[config.mk]
export PLATFORM = ihp-sg13g2
export DESIGN_NAME = axi_burst_gen
export DESIGN_NICKNAME = d
export VERILOG_FILES = /design/src/rtl/axi_burst_gen.sv
export SDC_FILE = /design/constraint.sdc
export NUM_CORES = 1
export LEC_CHECK = 0
export BUFFER_PORTS_ARGS = -buffer_cell sg13g2_buf_2
export CELL_PAD_IN_SITES_DETAIL_PLACEMENT = 0
export CELL_PAD_IN_SITES_GLOBAL_PLACEMENT = 1
export CORE_MARGIN = 22
export CORE_UTILIZATION = 40
export CTS_CLUSTER_DIAMETER = 50
export DETAILED_ROUTE_END_ITERATION = 16
export PLACE_DENSITY_LB_ADDON = 0.1
export SYNTH_ARGS = -nofsm -noshare
export SYNTH_HDL_FRONTEND = slang
export SYNTH_SLANG_ARGS = --single-unit
[constraint.sdc]
create_clock -name aclk -period 4.8 [get_ports aclk]
set_input_delay 0.48 -clock aclk [delete_from_list [all_inputs] [get_ports aclk]]
set_output_delay 0.48 -clock aclk [all_outputs]
set_load 0.01 [all_outputs]
[src/rtl/axi_burst_gen.sv]
// -----------------------------------------------------------------------------
// axi_burst_gen
//
// Splits one DMA transfer command (start byte address + bytes-to-transfer) into
// a sequence of AXI4 INCR address-channel requests. Each burst is limited to
// MAX_BURST_LEN beats and never crosses a BOUNDARY-byte address boundary. For
// every burst the strobes of its first and last data beat are supplied so the
// data mover can mask partial beats at unaligned ends.
//
// Ports:
//   aclk, areset      clock and synchronous active-high reset
//   cmd_valid/ready   command handshake; cmd_addr = start byte address,
//                     cmd_btt = bytes to transfer (0 is reported as an error)
//   ax_valid/ready    burst request handshake towards the AXI master
//   ax_addr, ax_len   burst start address and beats-1
//   ax_size, ax_burst constant beat size (log2 BYTE_LANES) and INCR type
//   ax_first_strb     byte strobe of the first beat of the burst
//   ax_last_strb      byte strobe of the last beat of the burst
//   busy              high whenever a command is in progress
//   done, err         one-cycle completion pulse; err marks a zero-length command
// -----------------------------------------------------------------------------
module axi_burst_gen #(
   parameter int ADDR_WIDTH    = 32,
   parameter int DATA_WIDTH    = 32,
   parameter int BYTE_LANES    = DATA_WIDTH / 8,
   parameter int MAX_BURST_LEN = 16,
   parameter int LEN_WIDTH     = 26,
   parameter int BOUNDARY      = 4096
) (
   input  logic                  aclk,
   input  logic                  areset,
   input  logic                  cmd_valid,
   output logic                  cmd_ready,
   input  logic [ADDR_WIDTH-1:0] cmd_addr,
   input  logic [LEN_WIDTH-1:0]  cmd_btt,
   output logic                  ax_valid,
   input  logic                  ax_ready,
   output logic [ADDR_WIDTH-1:0] ax_addr,
   output logic [7:0]            ax_len,
   output logic [2:0]            ax_size,
   output logic [1:0]            ax_burst,
   output logic [BYTE_LANES-1:0] ax_first_strb,
   output logic [BYTE_LANES-1:0] ax_last_strb,
   output logic                  busy,
   output logic                  done,
   output logic                  err
);

   localparam int SIZE  = $clog2(BYTE_LANES);
   localparam int BND_W = $clog2(BOUNDARY);
   // Arithmetic width: wide enough for off+rem+lanes and for BOUNDARY itself.
   localparam int CW    = ((LEN_WIDTH > BND_W) ? LEN_WIDTH : BND_W) + 2;

   typedef enum logic [1:0] {
      IDLE  = 2'd0,
      CALC  = 2'd1,
      ISSUE = 2'd2,
      DONE  = 2'd3
   } state_t;

   state_t                state_q, state_d;
   logic [ADDR_WIDTH-1:0] cur_addr_q;
   logic [LEN_WIDTH-1:0]  rem_q;
   logic [LEN_WIDTH-1:0]  cons_q;     // bytes covered by the burst being issued
   logic                  err_q;
   logic                  cmd_ready_q;

   // Burst geometry for the current address/remainder, consumed in CALC.
   logic [CW-1:0]         off_w, rem_w, tot, bnd, beats, span, cons_w, end_w;
   logic [BND_W-1:0]      al_mod;
   logic [BYTE_LANES-1:0] first_strb_d, last_strb_d;

   // ---------------------------------------------------------------------------
   // FSM state register
   // ---------------------------------------------------------------------------
   // NOTE: sequential state is always updated with non-blocking assignments so
   // every flop samples the pre-edge values of the others, independent of
   // process ordering in simulation.
   always_ff @(posedge aclk) begin
      if (areset) state_q <= IDLE;
      else        state_q <= state_d;
   end

   // ---------------------------------------------------------------------------
   // FSM next state
   // ---------------------------------------------------------------------------
   // NOTE: every variable of an always_comb gets a default first; a path that
   // leaves one unassigned would otherwise infer a latch.
   always_comb begin
      state_d = state_q;
      unique case (state_q)
         IDLE:    if (cmd_valid && cmd_ready_q)
                     state_d = (cmd_btt == '0) ? DONE : CALC;
         CALC:    state_d = ISSUE;
         ISSUE:   if (ax_ready)
                     state_d = (rem_q == cons_q) ? DONE : CALC;
         DONE:    state_d = IDLE;
         default: state_d = IDLE;
      endcase
   end

   // ---------------------------------------------------------------------------
   // Burst geometry
   // ---------------------------------------------------------------------------
   always_comb begin
      off_w  = CW'(cur_addr_q & ADDR_WIDTH'(BYTE_LANES - 1));
      rem_w  = CW'(rem_q);
      // Beat-aligned address modulo BOUNDARY gives the room left before the
      // boundary; the low lane bits are cleared so partial first beats count
      // as a whole beat.
      al_mod = BND_W'(cur_addr_q) & ~BND_W'(BYTE_LANES - 1);
      tot    = (off_w + rem_w + CW'(BYTE_LANES - 1)) >> SIZE;
      bnd    = (CW'(BOUNDARY) - CW'(al_mod)) >> SIZE;

      beats = tot;
      if (CW'(MAX_BURST_LEN) < beats) beats = CW'(MAX_BURST_LEN);
      if (bnd < beats)                beats = bnd;

      // Bytes actually moved: the burst span minus the leading skipped lanes,
      // unless the command ends inside the burst.
      span   = (beats << SIZE) - off_w;
      cons_w = (span < rem_w) ? span : rem_w;
      end_w  = (off_w + cons_w) & CW'(BYTE_LANES - 1);

      first_strb_d = '0;
      last_strb_d  = '0;
      for (int i = 0; i < BYTE_LANES; i++) begin
         first_strb_d[i] = (CW'(i) >= off_w);
         last_strb_d[i]  = (end_w == '0) || (CW'(i) < end_w);
      end
      // A single-beat burst is both first and last beat.
      if (beats == CW'(1)) begin
         first_strb_d = first_strb_d & last_strb_d;
         last_strb_d  = first_strb_d;
      end
   end

   // ---------------------------------------------------------------------------
   // Datapath registers
   // ---------------------------------------------------------------------------
   always_ff @(posedge aclk) begin
      if (areset) begin
         cur_addr_q    <= '0;
         rem_q         <= '0;
         cons_q        <= '0;
         err_q         <= 1'b0;
         cmd_ready_q   <= 1'b0;
         ax_addr       <= '0;
         ax_len        <= '0;
         ax_first_strb <= '0;
         ax_last_strb  <= '0;
      end else begin
         // Ready is registered so it stays low through the reset cycle and
         // rises on the first edge after release.
         cmd_ready_q <= (state_d == IDLE);
         unique case (state_q)
            IDLE: begin
               if (cmd_valid && cmd_ready_q) begin
                  cur_addr_q <= cmd_addr;
                  rem_q      <= cmd_btt;
                  err_q      <= (cmd_btt == '0);
               end
            end
            CALC: begin
               ax_addr       <= cur_addr_q;
               ax_len        <= 8'(beats - CW'(1));
               ax_first_strb <= first_strb_d;
               ax_last_strb  <= last_strb_d;
               cons_q        <= LEN_WIDTH'(cons_w);
            end
            ISSUE: begin
               if (ax_ready) begin
                  cur_addr_q <= cur_addr_q + ADDR_WIDTH'(cons_q);
                  rem_q      <= rem_q - cons_q;
               end
            end
            DONE: err_q <= 1'b0;
            default: ;
         endcase
      end
   end

   // ---------------------------------------------------------------------------
   // Outputs
   // ---------------------------------------------------------------------------
   assign cmd_ready = cmd_ready_q;
   assign ax_valid  = (state_q == ISSUE);
   assign busy      = (state_q != IDLE);
   assign done      = (state_q == DONE);
   assign err       = (state_q == DONE) && err_q;
   assign ax_size   = 3'(SIZE);
   assign ax_burst  = 2'b01;

endmodule

# Yosys cells after proc, flatten, opt, wreduce, memory -nomap -nowiden
# Cells that the tools add are included.
[totals]
ff_bits = 136
latchBits = 0
mem_bits_rw = 0
rom_bits = 0
inputBits = 62
output_inout_bits = 58
elab_cells = 70
n_memories = 0
[classes]
addsub = 8
mul = 0
div = 0
magnitude_cmp = 11
eq_ne = 7
n_shift = 0
mux = 18
bitwise = 1
reduce_logical = 15
[op_table]
columns = ["cell", "n"]
rows = [
  ["$mux W26", 5],
  ["$mux W32", 2],
  ["$pmux W32 S2", 1],
  ["$pmux W26 S2", 1],
  ["$add A32 B26 Y32", 1],
  ["$add A27 B2 Y28 const B", 1],
  ["$eq A28 B1 Y1 const B", 1],
  ["$logic_not A28 Y1", 1],
  ["$lt A26 B28 Y1", 1],
  ["$lt A28 B26 Y1", 1],
  ["$sub A28 B2 Y28", 1],
  ["$add A2 B26 Y27", 1],
  ["$eq A26 B26 Y1", 1],
  ["$logic_not A26 Y1", 1],
  ["$lt A5 B26 Y1 const A", 1],
  ["$sub A26 B26 Y26", 1],
  ["$sub A13 B12 Y14 const A", 1],
  ["$mux W2", 4],
  ["$mux W4", 2],
  ["$pmux W2 S4", 1],
  ["$sub A8 B1 Y8 const B", 1],
  ["$reduce_bool A2 Y1", 3],
  ["$and A4 B4 Y4", 1],
  ["$eq A2 B2 Y1 const B", 2],
  ["other kinds (15)", 24],
]

# Longest topological paths before layout
# Gate-level depths: netlist of the first run.
[depth]
depth_word = 14
depth_mapped = 19
ltp_nobuf = 13

# Worst setup path before layout of the first run
# Ideal clock, no wire load.
[synth_timing]
path_kind = "flip-flop to flip-flop"
start = "register cur_addr_q[2]"
end = "register cons_q[5]"
arrival_time_ns = 2.328
setup_slack_ns = 2.352
stages_incl_launch_ff = 19
period_less_slack_ns = 2.448
cell_sequence = "dfrbpq_1 > buf_4 > or4_1 > buf_4 > xnor2_1 > a22oi_1 > mux2_1 > and4_1 > buf_2 > and2_1 > a22oi_1 > buf_4 > mux2_2 > xnor2_1 > a221oi_1 > nand2_2 > buf_4 > nand4_1 > and4_1"
[synth_via]
elab_chain_len = 6
[synth_rtl]
columns = ["item", "line_no", "source"]
rows = [
  ["start: declaration", "62", "logic [ADDR_WIDTH-1:0] cur_addr_q;"],
  ["start signal: assignment", "159", "cur_addr_q <= cmd_addr;"],
  ["start signal: assignment", "173", "cur_addr_q <= cur_addr_q + ADDR_WIDTH'(cons_q);"],
  ["$sub A13 B12 Y14 (*)", "113", "bnd = (CW'(BOUNDARY) - CW'(al_mod)) >> SIZE;"],
  ["$lt A26 B28 Y1", "117", "if (bnd < beats) beats = bnd;"],
  ["$mux W26 (*)", "117", ""],
  ["$sub A28 B2 Y28 (*)", "121", "span = (beats << SIZE) - off_w;"],
  ["$lt A28 B26 Y1", "122", "cons_w = (span < rem_w) ? span : rem_w;"],
  ["$mux W26 (*)", "122", ""],
  ["end signal: assignment", "169", "cons_q <= LEN_WIDTH'(cons_w);"],
  ["end: declaration", "64", "logic [LEN_WIDTH-1:0] cons_q;"],
]
# Mark *: on every way between the ends. The rest lies on a longest branch, timed or not.
# A chain may end at the register's enable or synchronous reset.

# Worst setup path in the final report of the first run
[layout_timing]
start = "register cur_addr_q[0]"
end = "register ax_first_strb[1]"
[layout_via]
elab_chain_len = 14
elab_cells_between_ends = 17
classes_between = "4 x add/sub; 5 x order compare; 1 x eq/ne; 4 x mux; 1 x bitwise; 2 x reduce/logical"
[layout_rtl]
columns = ["item", "line_no", "source"]
rows = [
  ["$add A2 B26 Y27", "112", "tot = (off_w + rem_w + CW'(BYTE_LANES - 1)) >> SIZE;"],
  ["$add A27 B2 Y28", "112", ""],
  ["$lt A5 B26 Y1", "116", "if (CW'(MAX_BURST_LEN) < beats) beats = CW'(MAX_BURST_LEN);"],
  ["$mux W26", "116", ""],
  ["$lt A26 B28 Y1", "117", ""],
  ["$mux W26", "117", ""],
  ["$sub A28 B2 Y28", "121", ""],
  ["$lt A28 B26 Y1", "122", ""],
  ["$mux W26", "122", ""],
  ["$add A2 B2 Y2", "123", "end_w = (off_w + cons_w) & CW'(BYTE_LANES - 1);"],
  ["$logic_not A28 Y1 / $lt A1 B2 Y1 (equally long branches)", "129", "last_strb_d[i] = (end_w == '0) || (CW'(i) < end_w);"],
  ["$logic_or A1 B1 Y1", "129", ""],
  ["$and A4 B4 Y4", "133", "first_strb_d = first_strb_d & last_strb_d;"],
  ["$mux W4 (*)", "132", "if (beats == CW'(1)) begin"],
  ["end signal: assignment", "167", "ax_first_strb <= first_strb_d;"],
  ["end: declaration", "42", "output logic [BYTE_LANES-1:0] ax_first_strb,"],
]
# Marked as above.

==> impl_metrics.toml, run 1 <==
[global_routing]
use_metal2_pct = 21.94
grt_pass1_vias = 8558
grt.busiest_layer = "Metal2"
grt_use_metal4_pct = 0.03836
grt_max_degree = 17
antenna_found_initial = 0
gr-total-overflow = 0
grt_pass1_wl_mm = 58.80
grtUsagemetal3_pct = 14.52
track_usage_pct = 8.925

[die]
ios = 120
initial_core_util_pct = 40.24
row_count = 51
die_w_um = 237.7
die_y_um = 237.7
die-area_mm2 = 0.05649
taps = 0
core_region_area_mm2 = 0.03729

[timing]
hold_slack_ps = 295.6
finalClockSkew_ps = 16.63
slew_headroom_pct = 81.15
drv_fanout = 1
fin_crit_sh_pct = 73.46
tns_ps = 0
report.final.slew_viol_count = 0
finalSetupViolations = 0
tightest_slew_ps = 472.7
rsz0062_at_grt = "false"
fmax_mhz = 283.6
fin_crit_ps = 3526
hold_viol = 0

[worst_setup_path]
start_kind = "flip-flop"
timing.rr.start = "cur_addr_q[0]"
crit_family = "compound AO/OA/AOI/OAI gates"
crit_path_start = "cur_addr_q[0]"
crit_type = "reg -> reg"
critPathMaxStageDelay_ps = 320
ff2ff_setup_slack_ps = 1270
crit_top_cell = "buf_1"
worst-path-buf-inv = 4
end_kind = "flip-flop"
worstPathCellList = "buf_1 -> buf_1 -> nor2_2 -> a221oi_1 -> buf_1 -> nand4_1 -> a221oi_1 -> o21ai_1 -> a21o_1 -> a21oi_1 -> nand3b_1 -> xnor2_1 -> a22oi_1 -> nand3_1 -> buf_1 -> a21oi_1 -> a221oi_1"
required_ps = 5040
slowest_stage = "a221oi_1"
arrival_ps = 3760
crit_fanout = 8

[yosys]
synth_cells = 1114
ys.flop_type = "dfrbpq_1"
avgSynthCellArea_um2 = 13.47
ys_seq_area_share_pct = 37.22
synth_area_mm2 = 0.01501
synth_cell_types = 37
synth_warnings = 1
ys_ff_latch = 114

[drt]
final_antenna_net_count = 0
remaining_drc_errors = 0
firstDrtPassIters = 4
dr_total_vias = 8264
drt_iter0_markers = 477
routedWlPerCell_um = 27.65
avgViaCountPerCell = 5.975
wirelength_mm = 38.24
dr_wl_metal4_mm = 1.044
wl_metal2_mm = 19.85
route.metal3.wl_mm = 17.35

[layout]
num-nets-final = 1433
stdcell_area_mm2 = 0.01808
fillCellCount = 2328
final_cells = 1383
area_growth_pct = 20.47
antenna_cells = 0
final_layout_size_suffix_gt1_share_pct = 12.36

[cts]
root_buffer = "buf_8"
clk_latency_ps = 380
cts_setup_buffers = 0
clockBufferDepth = 3
cts-htree-levels = 5
cts_sinks = 114
tritoncts = "built"
numCtsBuffers = 49
clk_pin_slew_ps = 30
ctsHoldBuffers = 0
postCtsResizedCells = 0

[placed_design]
io_buffers = 114
gp_congestion = 0.5423
dp_cells = 1320
hpwl_mm = 30.44
place_area_mm2 = 0.01650

[flow_run]
cap_violations = 0

[outcome]
violations = "max-fanout violations"
status = "complete, but fails checks"

[min_path]
hold_start = "ax_addr[3]"
hold_path.class = "reg -> reg"

[pwr]
ir_drop_uv = 5549
p_per_area_mw_per_mm2 = 186.0
leakagePower_nw = 1272
[power breakdown]
group,internal [mW],switching (mW)
registers,1.36,0.0403
clock network,0.995,0.409
logic,0.198,0.356
total,2.56,0.805
[area by class of cell]
cell class | instances | area [um2] | share of cell area, %
Clock buffer | 49 | 1504 | 8.321
Timing Repair Buffer | 217 | 1782 | 9.856
Inverter | 39 | 214.1 | 1.184
Tie cell | 119 | 863.7 | 4.778
Clock inverter | 14 | 76.20 | 0.4216
Multi-Input combinational cell | 831 | 8052 | 44.54
Sequential cell | 114 | 5585 | 30.89
[cell usage in the layout (no fill, tap or decap), types with 27 or more instances in the layout]
| cell type | count |
|---|---|
| dfrbpq_1 | 114 |
| o21ai_1 | 112 |
| a21oi_1 | 99 |
| nand3_1 | 27 |
| xnor2_1 | 28 |
| tiehi | 116 |
| buf_8 | 33 |
| nand2_1 | 138 |
| inv_1 | 52 |
| nor2_1 | 100 |
| buf_1 | 103 |
| and2_1 | 33 |
| a22oi_1 | 37 |
| nor3_1 | 37 |
| a221oi_1 | 32 |
| buf_2 | 114 |
[worst paths after layout]
path,end,cells after the start
setup / recovery,ax_first_strb[1],17
hold / removal,ax_addr[3],2
setup reg to reg,ax_first_strb[1],17
hold reg to reg,ax_addr[3],2
[cells by family after synthesis]
kind of cell / count (synthesis) / synth area share, %
buffers and inverters: 167 / 9.021
multiplexers: 18 / 2.189
AO/OA/AOI/OAI: 303 / 20.48
AND/OR/NAND/NOR: 474 / 27.51
XOR/XNOR: 36 / 3.483
flip-flops: 114 / 37.22
other: 2 / 0.09674
[layer usage]
layer	vias up	part of all wire [%]
Metal5	-	0
Metal4	0	2.7
Metal3	155	45
Metal2	3755	52
Metal1	4354	-
[worst reg2reg max path, stage delays in order, from the launching register on]
cell      delay, ps
dfrbpq_1        200
buf_1           170
buf_1           210
nor2_2          130
a221oi_1        320
buf_1           240
nand4_1         160
a221oi_1        190
o21ai_1         210
a21o_1          170
a21oi_1         160
nand3b_1        260
xnor2_1         180
a22oi_1         160
nand3_1         200
buf_1           180
a21oi_1         170
a221oi_1        100
[cell usage after synthesis, drive strengths merged (4+ instances only)]
| cell | instances | area, um2 |
|---|---|---|
| a21o | 23 | 292.1 |
| a21oi | 99 | 898.1 |
| a221oi | 32 | 464.5 |
| a22oi | 37 | 401.4 |
| and2 | 33 | 299.4 |
| and3 | 8 | 101.6 |
| and4 | 9 | 130.6 |
| buf | 128 | 1139 |
| dfrbpq | 114 | 5585 |
| inv | 39 | 214.1 |
| mux2 | 18 | 328.4 |
| nand2 | 140 | 1023 |
| nand2b | 17 | 154.2 |
| nand3 | 27 | 244.9 |
| nand3b | 7 | 88.91 |
| nand4 | 21 | 228.6 |
| nor2 | 101 | 736.6 |
| nor2b | 22 | 203.2 |
| nor3 | 37 | 335.7 |
| nor4 | 25 | 293.9 |
| o21ai | 112 | 1016 |
| or2 | 18 | 163.3 |
| or3 | 4 | 50.80 |
| or4 | 5 | 72.58 |
| xnor2 | 28 | 406.4 |
| xor2 | 8 | 116.1 |
[state kept, by name, summed over array words and instances (netlist names)]
register,cells
ax_first_strb,4
rem_q,26
cmd_ready,1
cur_addr_q,32
ax_len,5
state_q,2
cons_q,7
err_q,1
ax_last_strb,4
ax_addr,32
[per-stage QoR]
step / setup slack (ps) / util, % / total power [mW]
after floorplan: 2352 / - / 1.833
after global placement: 1452 / 44.24 / 1.961
after detailed placement: 1313 / 44.24 / 1.962
after CTS: 1301 / 48.47 / 3.377
after global routing: 979.5 / 48.47 / 3.511
final: 1274 / 48.47 / 3.362
Power figures use the tool's default switching activity.
==> inputs of run 2 (changes only) <==
==> constraint.sdc (replaced) <==
create_clock -name aclk -period 3.6 [get_ports aclk]
set_input_delay 0.36 -clock aclk [delete_from_list [all_inputs] [get_ports aclk]]
set_output_delay 0.36 -clock aclk [all_outputs]
set_load 0.01 [all_outputs]
==> run 2 against run 1 <==
The run still ends with max-fanout violations unresolved. Power increased by 34%. Cell count increased by 0.51%. Critical path depth unchanged. Worst hold slack got worse by 86 ps.
==> impl_metrics.toml, run 2 (synthesized netlist as in run 1, its figures left out) <==
[pwr]
pwr-share-seq_pct = 41.5
p_int_mw = 3.414
leakagePower_nw = 1274
power_mw = 4.510
p_clk_share_pct = 41.8
switching_share_pct = 24.28
p_comb_share_pct = 16.6
p_switching_mw = 1.095
ir_drop_uv = 7786
p_per_area_mw_per_mm2 = 248.7

[timing]
tns_ps = 0
finalSetupViolations = 0
slew_headroom_pct = 82.98
report.final.slew_viol_count = 0
hold_viol = 0
finalClockSkew_ps = 19.10
fin_crit_sh_pct = 88.99
fmax_mhz = 312.2
rsz0062_at_grt = "false"
drv_fanout = 1
fin_ws_ps = 396.4
tightest_slew_ps = 426.6
fin_crit_ps = 3204

[drt]
firstDrtPassIters = 4
remaining_drc_errors = 0
avgViaCountPerCell = 6.119
wirelength_mm = 38.98
dr_total_vias = 8505
routedWlPerCell_um = 28.04
final_antenna_net_count = 0
drt_iter0_markers = 398

[min_path]
hold_start = "cmd_addr[31]"
holdPathEnd = "cur_addr_q[31]"
hold_path.class = "in -> reg"
min_path_cells = 3

[layout]
layout_common_cells = "138 x nand2_1, 116 x tiehi, 116 x buf_2"
reg_top3 = "ax_addr x32, cur_addr_q x32, rem_q x26"
num-nets-final = 1440
area_growth_pct = 20.83
fin_util_pct = 48.62
antenna_cells = 0
final_cells = 1390
final_layout_size_suffix_gt1_share_pct = 12.45
mostFrequentLayoutCell = "nand2_1"
fillCellCount = 2299

[global_routing]
grt_pass1_wl_mm = 60.22
grt_max_degree = 17
track_usage_pct = 9.118
antenna_found_initial = 0
gr-total-overflow = 0
grt_pass1_vias = 8773

[worst_setup_path]
end_kind = "flip-flop"
worst-path-buf-inv = 5
slowest_stage = "nand3_1"
start_kind = "flip-flop"
timing.rr.start = "rem_q[2]"
crit_type = "reg -> reg"
arrival_ps = 3440
regToRegEndpoint = "ax_first_strb[3]"
worstPathCellList = "inv_2 -> a221oi_1 -> buf_1 -> buf_1 -> a21oi_1 -> o21ai_1 -> o21ai_1 -> or2_1 -> buf_1 -> a21oi_1 -> nand3b_1 -> xnor2_1 -> a22oi_1 -> nand3_1 -> buf_1 -> a21oi_1 -> a21oi_1"
required_ps = 3830
crit_path_start = "rem_q[2]"
crit_family = "compound AO/OA/AOI/OAI gates"
rr_worst_depth = 17
crit_fanout = 8
critPathMaxStageDelay_ps = 290
ff2ff_setup_slack_ps = 400

[cts]
ctsHoldBuffers = 0
clk_latency_ps = 380
tritoncts = "built"
numCtsBuffers = 49
root_buffer = "buf_8"
clk_pin_slew_ps = 30
clockBufferDepth = 3
cts-htree-levels = 5
cts_sinks = 114

[die]
core_region_area_mm2 = 0.03729
die_y_um = 237.7
taps = 0
die-area_mm2 = 0.05649
ios = 120
die_w_um = 237.7
row_count = 51
initial_core_util_pct = 40.24

[flow_run]
cap_violations = 0

[placed_design]
gp_congestion = 0.5438
io_buffers = 114
dp_cells = 1325
preCtsSetupSlack_ps = 355.3
hpwl_mm = 30.99

[outcome]
violations = "max-fanout violations"
status = "complete, but fails checks"
==> run 2: cell types whose count changed in the layout (fill, tap and decap cells not counted) <==
cell / previous run / this run
buf_1: 103 / 108
buf_2: 114 / 116
==> run 2: per-layer routing <==
metal | global-route usage, % | routed length [um]
Metal5 | 0 | 5
Metal4 | 0.2148 | 1268
Metal3 | 14.70 | 17680
Metal2 | 22.41 | 20030
==> run 2: cell type report <==
type / instances / area (um2) / share of cell area, %
Tie cell: 119 / 863.7 / 4.763
Multi-Input combinational cell: 831 / 8052 / 44.41
Clock inverter: 14 / 76.20 / 0.4203
Timing Repair Buffer: 224 / 1836 / 10.13
Sequential cell: 114 / 5585 / 30.80
Clock buffer: 49 / 1504 / 8.296
Inverter: 39 / 214.1 / 1.181
==> run 2: through the flow <==
stage               hold slack [ps]  cell area [um2]
floorplan                     271.6            15850
global placement              288.1            16530
detailed placement            288.5            16530
CTS                           197.3            18120
global route                  149.9            18130
finish                        209.9            18130
==> run 2: tightest hold or removal path, stage by stage <==
cell	delay, ps
buf_2	70
o21ai_1	90
a221oi_1	40
==> run 2: power by group through the flow <==
stage	registers [mW]	logic [mW]	clock network (mW)
floorplan	1.86	0.589	0
global placement	1.89	0.738	0
detailed placement	1.89	0.732	0
CTS	1.87	0.735	1.90
global route	1.88	0.831	1.99
finish	1.87	0.751	1.89
==> run 2: what timing repair did <==
action	in CTS	in global routing
resized for setup	0	0
endpoints found under the setup margin	0	3
setup buffers	0	2
==> run 2: how the worst max path moves through the flow <==
stage | end | cells past startpoint
2_1_floorplan | cons_q[5] | 18
3_3_place_gp | ax_first_strb[1] | 15
3_5_place_dp | ax_first_strb[1] | 15
4_1_cts | ax_first_strb[1] | 15
5_1_grt | ax_first_strb[3] | 16
6_report | ax_first_strb[3] | 17
==> inputs of run 3 (changes only) <==
--- a/config.mk
+++ b/config.mk
@@ -9,7 +9,7 @@
 export CELL_PAD_IN_SITES_DETAIL_PLACEMENT = 0
 export CELL_PAD_IN_SITES_GLOBAL_PLACEMENT = 1
 export CORE_MARGIN = 22
-export CORE_UTILIZATION = 40
+export CORE_UTILIZATION = 45
 export CTS_CLUSTER_DIAMETER = 50
 export DETAILED_ROUTE_END_ITERATION = 16
 export PLACE_DENSITY_LB_ADDON = 0.1
==> run 3 against run 2 <==
The flow still finishes with violations (max-fanout violations). Cell count is 0.36% lower. Setup slack got worse by 70 ps. Register-to-register slack got worse by 70 ps. Design area shrank 0.22%.
==> impl_metrics.toml, run 3 (synthesized netlist as in run 1, its figures left out) <==
[outcome]
status = "complete, but fails checks"
violations = "max-fanout violations"

[layout]
final_cells = 1385
antenna_cells = 0
fin_util_pct = 54.67
final_layout_size_suffix_gt1_share_pct = 12.35
layout_common_cells = "138 x nand2_1, 116 x tiehi, 114 x dfrbpq_1, 114 x buf_2, 112 x o21ai_1"
multi_input_comb_area_mm2 = 0.008052
stdcell_area_mm2 = 0.01809
reg_top3 = "ax_addr x32, cur_addr_q x32, rem_q x26"
mostFrequentLayoutCell = "nand2_1"
num-nets-final = 1435
final-seq-area_mm2 = 0.005585
area_growth_pct = 20.57
fillCellCount = 1978

[global_routing]
antenna_found_initial = 0
track_usage_pct = 9.705
grt_max_degree = 17
gr-total-overflow = 0
grt_pass1_vias = 8532
grt_pass1_wl_mm = 57.88

[cts]
root_buffer = "buf_8"
ctsHoldBuffers = 0
clockBufferDepth = 3
postCtsResizedCells = 0
tritoncts = "built"
cts-htree-levels = 5
clk_latency_ps = 370
numCtsBuffers = 49
clk_pin_slew_ps = 30
cts_sinks = 114
cts_setup_buffers = 0

[timing]
fin_ws_ps = 326.6
hold_slack_ps = 220.8
fin_crit_sh_pct = 90.93
fmax_mhz = 305.5
fin_crit_ps = 3273
hold_viol = 0
drv_fanout = 1
tightest_slew_ps = 478.6
tns_ps = 0
finalSetupViolations = 0
rsz0062_at_grt = "false"
report.final.slew_viol_count = 0
finalClockSkew_ps = 13.67
slew_headroom_pct = 80.91

[die]
row_count = 48
die-area_mm2 = 0.05135
die_w_um = 226.6
core_region_area_mm2 = 0.03309
initial_core_util_pct = 45.34
ios = 120
die_y_um = 226.6
taps = 0

[worst_setup_path]
crit_fanout = 8
arrival_ps = 3510
end_kind = "flip-flop"
required_ps = 3830
crit_type = "reg -> reg"
start_kind = "flip-flop"

[placed_design]
place_area_mm2 = 0.01651
hpwl_mm = 29.75
io_buffers = 114
dp_cells = 1322
gp_congestion = 0.5383
preCtsSetupSlack_ps = 479.0

[drt]
drt_iter0_markers = 512
avgViaCountPerCell = 6.095
wirelength_mm = 37.42
final_antenna_net_count = 0
dr_total_vias = 8442
firstDrtPassIters = 4
remaining_drc_errors = 0
routedWlPerCell_um = 27.02

[pwr]
leakagePower_nw = 1015
power_mw = 4.478
p_per_area_mw_per_mm2 = 247.5
ir_drop_uv = 3416

[flow_run]
cap_violations = 0

[min_path]
hold_path.class = "in -> reg"
## run 3: cell count changes in the layout (fill, tap and decap cells not counted), sizes merged
cell | before | now
buf | 273 | 268
## run 3: report_power, final
part | internal [mW] | total (mW) | switching (mW)
logic | 0.264 | 0.735 | 0.471
registers | 1.82 | 1.87 | 0.0576
clock network | 1.33 | 1.87 | 0.541
total | 3.41 | 4.48 | 1.07
## run 3: final timing paths
path	start	endpoint	slack, ps	cells after the start
max	cur_addr_q[0]	cons_q[4]	330	16
min	cmd_addr[31]	cur_addr_q[31]	220	3
max reg2reg	cur_addr_q[0]	cons_q[4]	330	16
min reg2reg	ax_len[2]	ax_len[2]	290	2
## run 3: metal layers
| metal | global-route usage [%] | routed length [um] | vias up | share of wire (%) |
|---|---|---|---|---|
| Metal1 | - | - | 4353 | - |
| Metal4 | 0.1205 | 1567 | 2 | 4.2 |
| Metal2 | 24.49 | 19260 | 3854 | 51 |
| Metal5 | 0 | 2 | - | 0.0053 |
| Metal3 | 15.25 | 16590 | 233 | 44 |
## run 3: final cells by class
| type | instances | area share (%) |
|---|---|---|
| clock buffers | 49 | 8.314 |
| clock inverters | 14 | 0.4212 |
| inverters | 39 | 1.183 |
| multi-input cells | 831 | 44.51 |
| flip-flops and latches | 114 | 30.87 |
| tie cells | 119 | 4.774 |
| repair buffers | 219 | 9.929 |
## run 3: worst max-delay path, stage by stage, from the launching register on
cell      delay, ps
dfrbpq_1        290
nor2_2          140
a221oi_1        420
buf_1           220
nand2_1          80
mux2_1          160
and4_1          220
and2_1          140
a22oi_1         200
buf_1           170
mux2_1          190
o21ai_1         120
a21oi_1         140
nand3_1         230
buf_1           180
and4_1          120
nor3_1          100
